`config.mk`:
```
export PLATFORM = asap7
export DESIGN_NAME = led_scan_ctrl
export DESIGN_NICKNAME = d
export VERILOG_FILES = /design/src/rtl/led_scan_ctrl.sv
export SDC_FILE = /design/constraint.sdc
export NUM_CORES = 1
export LEC_CHECK = 0
export ABC_CLOCK_PERIOD_IN_PS = 495
export BUFFER_PORTS_ARGS = -buffer_cell BUFx4_ASAP7_75t_R
export CAP_MARGIN = 15
export CORE_UTILIZATION = 30
export CORNER = BC
export CTS_CLUSTER_SIZE = 14
export DETAILED_ROUTE_END_ITERATION = 12
export PLACE_DENSITY_LB_ADDON = 0.08
export SYNTH_ARGS = -nofsm -noshare
export SYNTH_HDL_FRONTEND = slang
export SYNTH_SLANG_ARGS = --single-unit
```
`constraint.sdc`:
```
# times in ps, capacitances in fF
create_clock -name clk -period 495 [get_ports clk]
set_clock_uncertainty 20 [all_clocks]
set_input_delay 74.25 -clock clk [delete_from_list [all_inputs] [get_ports clk]]
set_output_delay 74.25 -clock clk [all_outputs]
set_load 2 [all_outputs]
```
`src/rtl/led_scan_ctrl.sv`:
```
// Step sequencer for a 3-to-8 active-low LED decoder: chase up/down, bounce or static
// hold patterns, advancing one position every DIV clocks.
module led_scan_ctrl #(
    parameter int DIV = 4
) (
    input  logic       clk,
    input  logic       rst,
    input  logic       start,
    input  logic       stop,
    input  logic [1:0] mode,
    input  logic [2:0] sel_in,
    output logic       busy,
    output logic [2:0] switch,
    output logic [2:0] enable,
    output logic       wrap
);

    typedef enum logic [2:0] {
        IDLE   = 3'd0,
        UP     = 3'd1,
        DOWN   = 3'd2,
        BOUNCE = 3'd3,
        HOLD   = 3'd4
    } state_t;

    localparam logic [7:0] DIV_M1 = 8'(DIV - 1);

    state_t     state_r, state_s;
    logic [2:0] pos_r, pos_s;
    logic [7:0] presc_r, presc_s;
    logic       dir_down_r, dir_down_s;
    logic       wrap_r, wrap_s;
    logic       busy_r, busy_s;
    logic [2:0] enable_r, enable_s;
    logic       tick_s;
    logic [2:0] pos_inc_s, pos_dec_s;

    // State and output registers; reset takes priority over everything.
    always_ff @(posedge clk) begin
        if (rst) begin
            state_r    <= IDLE;
            pos_r      <= 3'd0;
            presc_r    <= 8'd0;
            dir_down_r <= 1'b0;
            wrap_r     <= 1'b0;
            busy_r     <= 1'b0;
            enable_r   <= 3'b000;
        end else begin
            state_r    <= state_s;
            pos_r      <= pos_s;
            presc_r    <= presc_s;
            dir_down_r <= dir_down_s;
            wrap_r     <= wrap_s;
            busy_r     <= busy_s;
            enable_r   <= enable_s;
        end
    end

    // Next-state, position stepping and registered-output values.
    always_comb begin
        state_s    = state_r;
        pos_s      = pos_r;
        presc_s    = presc_r;
        dir_down_s = dir_down_r;
        wrap_s     = 1'b0;
        busy_s     = busy_r;
        enable_s   = enable_r;
        tick_s     = (presc_r == DIV_M1);
        pos_inc_s  = pos_r + 3'd1;
        pos_dec_s  = pos_r - 3'd1;

        case (state_r)
            IDLE: begin
                presc_s = 8'd0;
                if (start && !stop) begin
                    pos_s      = sel_in;
                    busy_s     = 1'b1;
                    enable_s   = 3'b100;
                    dir_down_s = (sel_in == 3'd7);
                    case (mode)
                        2'b00:   state_s = UP;
                        2'b01:   state_s = DOWN;
                        2'b10:   state_s = BOUNCE;
                        default: state_s = HOLD;
                    endcase
                end else begin
                    busy_s   = 1'b0;
                    enable_s = 3'b000;
                end
            end
            default: begin
                if (stop) begin
                    // Switch keeps its last value; the decoder is disabled anyway.
                    state_s  = IDLE;
                    presc_s  = 8'd0;
                    busy_s   = 1'b0;
                    enable_s = 3'b000;
                end else begin
                    presc_s = tick_s ? 8'd0 : presc_r + 8'd1;
                    if (tick_s) begin
                        case (state_r)
                            UP: begin
                                pos_s  = pos_inc_s;
                                wrap_s = (pos_inc_s == 3'd0);
                            end
                            DOWN: begin
                                pos_s  = pos_dec_s;
                                wrap_s = (pos_dec_s == 3'd7);
                            end
                            BOUNCE: begin
                                // Direction flips on arrival at an end, so pos never wraps.
                                if (dir_down_r) begin
                                    pos_s      = pos_dec_s;
                                    wrap_s     = (pos_dec_s == 3'd0);
                                    dir_down_s = (pos_dec_s != 3'd0);
                                end else begin
                                    pos_s      = pos_inc_s;
                                    wrap_s     = (pos_inc_s == 3'd7);
                                    dir_down_s = (pos_inc_s == 3'd7);
                                end
                            end
                            default: begin
                                pos_s = pos_r;
                            end
                        endcase
                    end else begin
                        pos_s = pos_r;
                    end
                end
            end
        endcase
    end

    assign busy   = busy_r;
    assign switch = pos_r;
    assign enable = enable_r;
    assign wrap   = wrap_r;

endmodule
```
-- After elaboration in Yosys (flattened, before gate mapping)
Index checks and enable logic that the tools add are counted.
- register bits after elaboration: 20
- bits of input ports: 9
- logic and storage cells: 61
- add/subtract/negate cells: 3
- equality and inequality tests: 11
- multiplexer cells: 23
- bitwise operators: 1
- reductions and logical operators: 16
- operators by type and width (kind ; number):
    $mux W3 ; 10
    $pmux W3 S3 ; 2
    $mux W1 ; 10
    $eq A3 B3 Y1 const B ; 3
    $logic_not A3 Y1 ; 3
    $add A8 B1 Y8 const B ; 1
    $eq A8 B2 Y1 const B ; 1
    $reduce_and A4 Y1 ; 2
    $reduce_or A4 Y1 ; 2
    $eq A3 B2 Y1 const B ; 2
    $reduce_bool A2 Y1 ; 3
    $reduce_bool A4 Y1 ; 1
    $add A3 B1 Y3 const B ; 1
    $eq A3 B1 Y1 const B ; 1
    $pmux W1 S3 ; 1
    $reduce_bool A3 Y1 ; 1
    $sub A3 B1 Y3 const B ; 1
    $eq A2 B1 Y1 const B ; 1
    $eq A2 B2 Y1 const B ; 1
    $logic_not A2 Y1 ; 1
    $ne A2 B1 Y1 const B ; 1
    $ne A2 B2 Y1 const B ; 1
    $reduce_and A2 Y1 ; 1
    $logic_and A1 B1 Y1 ; 1
    other kinds (2) ; 2

-- Longest topological paths before layout
Gate-level depths: netlist of the first run.
- depth after elaboration: 7
- gate-level depth with buffers: 8

-- Least setup slack after synthesis of the first run
Ideal clock, no wire load.
- kind: register -> register
- start point: register presc_r[0]
- end point: register presc_r[7]
- library setup time: 15.1 ps
- data arrival time: 181.7 ps
- path slack: 278.3 ps
- cell stages (with the launch flop): 7
- path buffers: 0
- cells stage by stage: DFFHQNx1 OR3x1 OR2x2 OR3x1 OR2x2 XOR2x2 AND2x2
- cells in the longest elaborated chain, start to end: 2
- elaborated cells on any way between the ends: 3
- classes of those cells: 1 x add/sub; 1 x eq/ne; 1 x reduce/logical
- RTL lines (what ; line ; text):
    start, declared ; 30 ; logic [7:0] presc_r, presc_s;
    start signal, assigned ; 51 ; presc_r <= presc_s;
    branches (longest 2 deep; another with $add A8 B1 Y8) ; -- ;
Parallel ways; which one is timed is not known.
A chain may end at the register's enable or synchronous reset.

-- Final worst setup path of the first run
- start point: register pos_r[0], in the netlist switch[0]
- end point: output switch[0]
- RTL lines (what ; line ; text):
    start, declared ; 29 ; logic [2:0] pos_r, pos_s;
    start signal, assigned ; 50 ; pos_r <= pos_s;
    end, declared ; 13 ; output logic [2:0] switch,
No word-level cell between the ends.

==> results.cfg, run 1 <==
[outcome]
status = finished clean

[cells_and_area]
area_delta_synth_final_pct = 18.6
final.fill_count = 241
final_cells = 172
fin_area_um2 = 16.4
num-nets-final = 134
drive_above_1_share_pct = 35.5
multi_input_area_um2 = 7.65
regArea_um2 = 4.96
diodes = 0

[worst_setup_path]
crit_fanout = 8
start_kind = register
crit_slowest_cell = DFFHQNx1
path_class = reg2out
cp-end-kind = output pin
cp_slowest_stage_delay_ps = 60
crit_chain = INVx1, BUFx4
arrival_ps = 146
critPathRequiredTime_ps = 401

[clock_tree]
cts_root_buf = BUFx2
postCtsSetupRepairBufs = 0
cts-resized-gates = 0
postCtsHoldBufs = 0
clk_path_buf_depth = 2
clk_pin_slew_worst_paths_ps = 22
htreeDepth = 1
clock_latency_ps = 33
cts_tree = built
clkSinkCount = 17
cts_inserted_buffers = 3

[pwr]
power_density_mw_per_mm2 = 6380
power.leakage_nw = 9.96
total_power_mw = 0.104
ir_drop_mv = 1.09

[grt]
grt_pass1_vias = 890
grt_start_max_net_pins = 11
grt_use_total_pct = 4.01
overflow = 0
grt_pass1_wl_um = 388

[timing]
worst_pin_slew_ps = 69.2
fin_crit_sh_pct = 48.6
clock.fmax_ghz = 4.16
max_slew_margin_pct = 78.4
post-route-min-period_ps = 241
hold_viol = 0
drv_slew = 0
setup_viol = 0
setup_tns_ps = 0
rsz0062_at_grt = no

[logic_synthesis]
synth_comb_area_leader = simple AND/OR/NAND/NOR gates
synth.largest_area_cell = DFFHQNx1
synth_area_um2 = 13.8
synth_area_leaders = DFFHQNx1, AND3x1, XOR2x2
synth.most_common_cell = DFFHQNx1
synth_top_area_share_pct = 35.9
synthAdderAreaFrac_pct = 0
synth_compound_area_share_pct = 17.1
synth_seq_cells = 17
synth.distinct_cells = 27
synth_xor_area_share_pct = 6.98
ys_warn_count = 1
yosys.area_share.simple_pct = 31.4
ys.flop_type = DFFHQNx1
synth_common_cells = DFFHQNx1, INVx1, AND3x1
seq_area_frac_synth_pct = 35.9
avgSynthCellArea_um2 = 0.123
synthArstFlopShare_pct = 0
synth_cells = 112

[floorplanning]
fp.dieW_um = 8.78
core_area_um2 = 43.7
io_pins = 17
dieArea_um2 = 77.1
start_util_pct = 31.5
rows = 24
die_h_um = 8.78

[min_path]
hold_class = reg2reg

[placement]
gp_congestion = 0.489
dp_cells = 168
hpwl_um = 185
port_buffers = 14
postPlaceCellArea_um2 = 16.1

[flow_run]
maxCapViolCount = 0

[routing]
dr.pass1.iters = 2
vias_per_cell = 5.51
wl_um = 239
ant_nets = 0
vias = 948
drcViolationCount = 0
drt_iter0_drc = 11
wire_per_inst_um = 1.39
## sequential cells by signal (all words and copies together) (netlist names)
| name | flops |
|---|---|
| dir_down_r | 1 |
| enable | 1 |
| presc_r | 8 |
| state_r | 3 |
| switch | 3 |
| wrap | 1 |
## per-layer routing
layer  up-vias  wire length [um]  global-route usage (%)
M7           -                 0                       0
M2         495               115                    9.90
M1         401                 -                       -
M5           0                 4                    1.46
M4           7                23                    2.09
M6           0                 0                       0
M3          45                95                    6.35
## where the power goes
part / leakage, nW / internal [mW] / total (mW) / switching, mW
combinational: 6.99 / 0.0116 / 0.0206 / 0.00894
clock: 0.174 / 0.0108 / 0.0279 / 0.0170
sequential: 2.79 / 0.0533 / 0.0559 / 0.00261
total: 9.96 / 0.0757 / 0.104 / 0.0286
## stage by stage
| step | setup WS (ps) | utilization, % | hold slack, ps |
|---|---|---|---|
| 3_3_place_gp | 262 | 36.7 | 27.3 |
| 4_1_cts | 254 | 37.4 | 28.9 |
| 6_report | 254 | 37.4 | 28.9 |
| 5_1_grt | 250 | 37.4 | 29.8 |
| 3_5_place_dp | 260 | 36.7 | 28.5 |
| 2_1_floorplan | 278 | - | 26.2 |
## placed cells by master, fill, tap and decap left out, drive strengths merged
| cell type | instances |
|---|---|
| BUF | 18 |
| DFFHQN | 17 |
| INV | 12 |
| AND3 | 11 |
| AND2 | 7 |
| AO21 | 7 |
| OR3 | 6 |
| NOR2 | 6 |
| AND4 | 5 |
| NAND2 | 5 |
| OA211 | 4 |
| XOR2 | 4 |
| OA21 | 4 |
| OAI21 | 3 |
| OR2 | 3 |
| AOI21 | 2 |
| XNOR2 | 2 |
| OR4 | 2 |
| TIELO | 2 |
| AND5 | 1 |
| NAND3 | 1 |
| AOI211 | 1 |
| AO32 | 1 |
## worst paths after layout
| path | from | to | slack [ps] | depth (start not counted) |
|---|---|---|---|---|
| setup reg to reg | state_r[1]$_SDFFE_PP0P_ | dir_down_r$_SDFFE_PP0P_ | 270 | 6 |
| hold reg to reg | presc_r[2]$_SDFF_PP0_ | presc_r[2]$_SDFF_PP0_ | 29 | 2 |
| setup / recovery | switch[0]$_SDFFE_PP0P_ | switch[0] | 254 | 2 |
| hold / removal | presc_r[2]$_SDFF_PP0_ | presc_r[2]$_SDFF_PP0_ | 29 | 2 |
## cell families after synthesis
| group | Yosys count |
|---|---|
| other | 1 |
| and+or+nand+nor | 47 |
| buffers and inverters | 19 |
| AOI/OAI and AO/OA | 22 |
| DFF | 17 |
| xor gates and xnor gates | 6 |
## cell type report
cell class / count / area share, %
inverters: 12 / 3.30
multi-input cells: 75 / 46.8
tie cells: 2 / 0.535
flip-flops and latches: 17 / 30.3
clock buffers: 4 / 1.78
well taps: 48 / 8.56
repair buffers: 14 / 8.73
## worst max-delay path: cells and delay by family (launching register included)
family | cells | cell delay (ps)
DFF | 1 | 60
buffers and inverters | 2 | 52
No activity file was read; power rests on OpenSTA's default activity.
==> run 2: changes to the inputs <==
--- a/config.mk
+++ b/config.mk
@@ -5,7 +5,7 @@
 export SDC_FILE = /design/constraint.sdc
 export NUM_CORES = 1
 export LEC_CHECK = 0
-export ABC_CLOCK_PERIOD_IN_PS = 495
+export ABC_CLOCK_PERIOD_IN_PS = 230
 export BUFFER_PORTS_ARGS = -buffer_cell BUFx4_ASAP7_75t_R
 export CAP_MARGIN = 15
 export CORE_UTILIZATION = 30
==> constraint.sdc (replaced) <==
# times in ps, capacitances in fF
create_clock -name clk -period 230 [get_ports clk]
set_clock_uncertainty 20 [all_clocks]
set_input_delay 34.5 -clock clk [delete_from_list [all_inputs] [get_ports clk]]
set_output_delay 34.5 -clock clk [all_outputs]
set_load 2 [all_outputs]
==> run 2 against run 1 <==
First-iteration DRC count increased to 3.3 times the previous value. Clock power grew to 3.0 times the previous value. Combinational power up 150%. Largest power group unchanged. Cell count is 6.4% higher. Hold slack got worse by 26 ps. Die area stayed put. Power increased by 140%. Final area rose by 7.1%. Sequential share of layout area decreased by 2.0 points. Wire length is 2.9% higher. Sequential power increased by 110%. Register-to-register slack worse by 260 ps.
==> results.cfg, run 2 (same netlist as run 1, synthesis figures left out) <==
[cells_and_area]
drive_above_1_share_pct = 40.7
layout_commonest_cell = DFFHQNx1
largest_reg_flops = 8
final.fill_count = 221
fin_area_um2 = 17.5
num-nets-final = 145
area_delta_synth_final_pct = 27.1
layout_common_cells = DFFHQNx1, BUFx4, INVx1
diodes = 0
largest_register = presc_r

[placement]
pre_cts_slack_ps = 12.4
hpwl_um = 191
port_buffers = 14
postPlaceCellArea_um2 = 17.0
gp_congestion = 0.499

[routing]
drt_iter0_drc = 36
wl_um = 246
dr.pass1.iters = 2
vias = 987
ant_nets = 0
wire_per_inst_um = 1.34
vias_per_cell = 5.39
drcViolationCount = 0

[floorplanning]
die_h_um = 8.78
fp.dieW_um = 8.78
rows = 24
start_util_pct = 31.5
core_area_um2 = 43.7
dieArea_um2 = 77.1
io_pins = 17

[outcome]
status = finished clean

[worst_setup_path]
start_kind = register
critPathRequiredTime_ps = 235
cp-end-kind = register
path_class = reg2reg
crit_fanout = 8
arrival_ps = 221

[timing]
worst_pin_slew_ps = 57.4
fin_crit_sh_pct = 93.9
setup_viol = 0
rsz0062_at_grt = no
drv_slew = 0
hold_viol = 0
setup_tns_ps = 0
timing.final.ws_setup_ps = 14.1
post-route-min-period_ps = 216
clock.fmax_ghz = 4.63
max_slew_margin_pct = 82.1

[clock_tree]
cts_inserted_buffers = 3
clock_latency_ps = 33
clk_pin_slew_worst_paths_ps = 24
cts_root_buf = BUFx2
clk_path_buf_depth = 2
htreeDepth = 1
clkSinkCount = 17
cts-resized-gates = 0
cts_tree = built

[min_path]
hold_class = in2reg

[grt]
grt_start_max_net_pins = 11
grt_pass1_wl_um = 416
grt_use_total_pct = 4.19
overflow = 0
grt_pass1_vias = 954

[pwr]
power.leakage_nw = 11.6
power_density_mw_per_mm2 = 14400
ir_drop_mv = 3.03

[flow_run]
maxCapViolCount = 0
run 2: area by class of cell:
class	count	area (um2)	area share, %
tie cells	2	0.0875	0.499
inverters	12	0.539	3.08
well taps	48	1.40	7.99
multi-input cells	75	7.65	43.7
flip-flops and latches	17	4.96	28.3
clock buffers	4	0.452	2.58
repair buffers	25	2.43	13.9
run 2: worst max-delay path, stage by stage, from the launching register on:
cell and delay (ps):
DFFHQNx1 46, AND4x1 24, AND4x1 27, AOI21x1 8
OR3x1 40, OR4x1 34, AOI21x1 8
run 2: what timing repair did:
action | in CTS | in global routing
endpoints found under the hold margin | 1 | 0
setup endpoints to repair | 0 | 0
hold buffers | 1 | 0
setup buffers | 0 | 0
run 2: final timing paths:
kind,start,end,slack (ps),cells past startpoint
setup / recovery,presc_r[5]$_SDFF_PP0_,dir_down_r$_SDFFE_PP0P_,14,6
hold / removal,rst,dir_down_r$_SDFFE_PP0P_,3,3
setup reg to reg,presc_r[5]$_SDFF_PP0_,dir_down_r$_SDFFE_PP0P_,14,6
hold reg to reg,presc_r[2]$_SDFF_PP0_,presc_r[2]$_SDFF_PP0_,28,2
run 2: power by group:
group	switching (mW)	internal (mW)	total, mW
clock network	0.0371	0.0469	0.0840
logic	0.0219	0.0288	0.0508
registers	0.00369	0.115	0.118
run 2: through the flow:
step / hold WS, ps / power, mW / utilization, % / instances
6_report: 3.06 / 0.253 / 40.1 / 183
5_1_grt: 2.69 / 0.260 / 40.1 / 183
4_1_cts: 2.62 / 0.255 / 40.1 / 183
3_5_place_dp: 27.7 / 0.174 / 38.9 / 178
3_3_place_gp: 27.4 / 0.174 / 38.9 / 178
2_1_floorplan: 9.23 / 0.160 / - / 113
run 2: layer usage:
layer	routed length (um)	global-route usage, %	vias up
M7	0	0	-
M6	0	0	0
M5	3	0.954	0
M4	16	2.25	5
M3	111	7.54	32
M2	114	9.73	527
M1	-	-	423
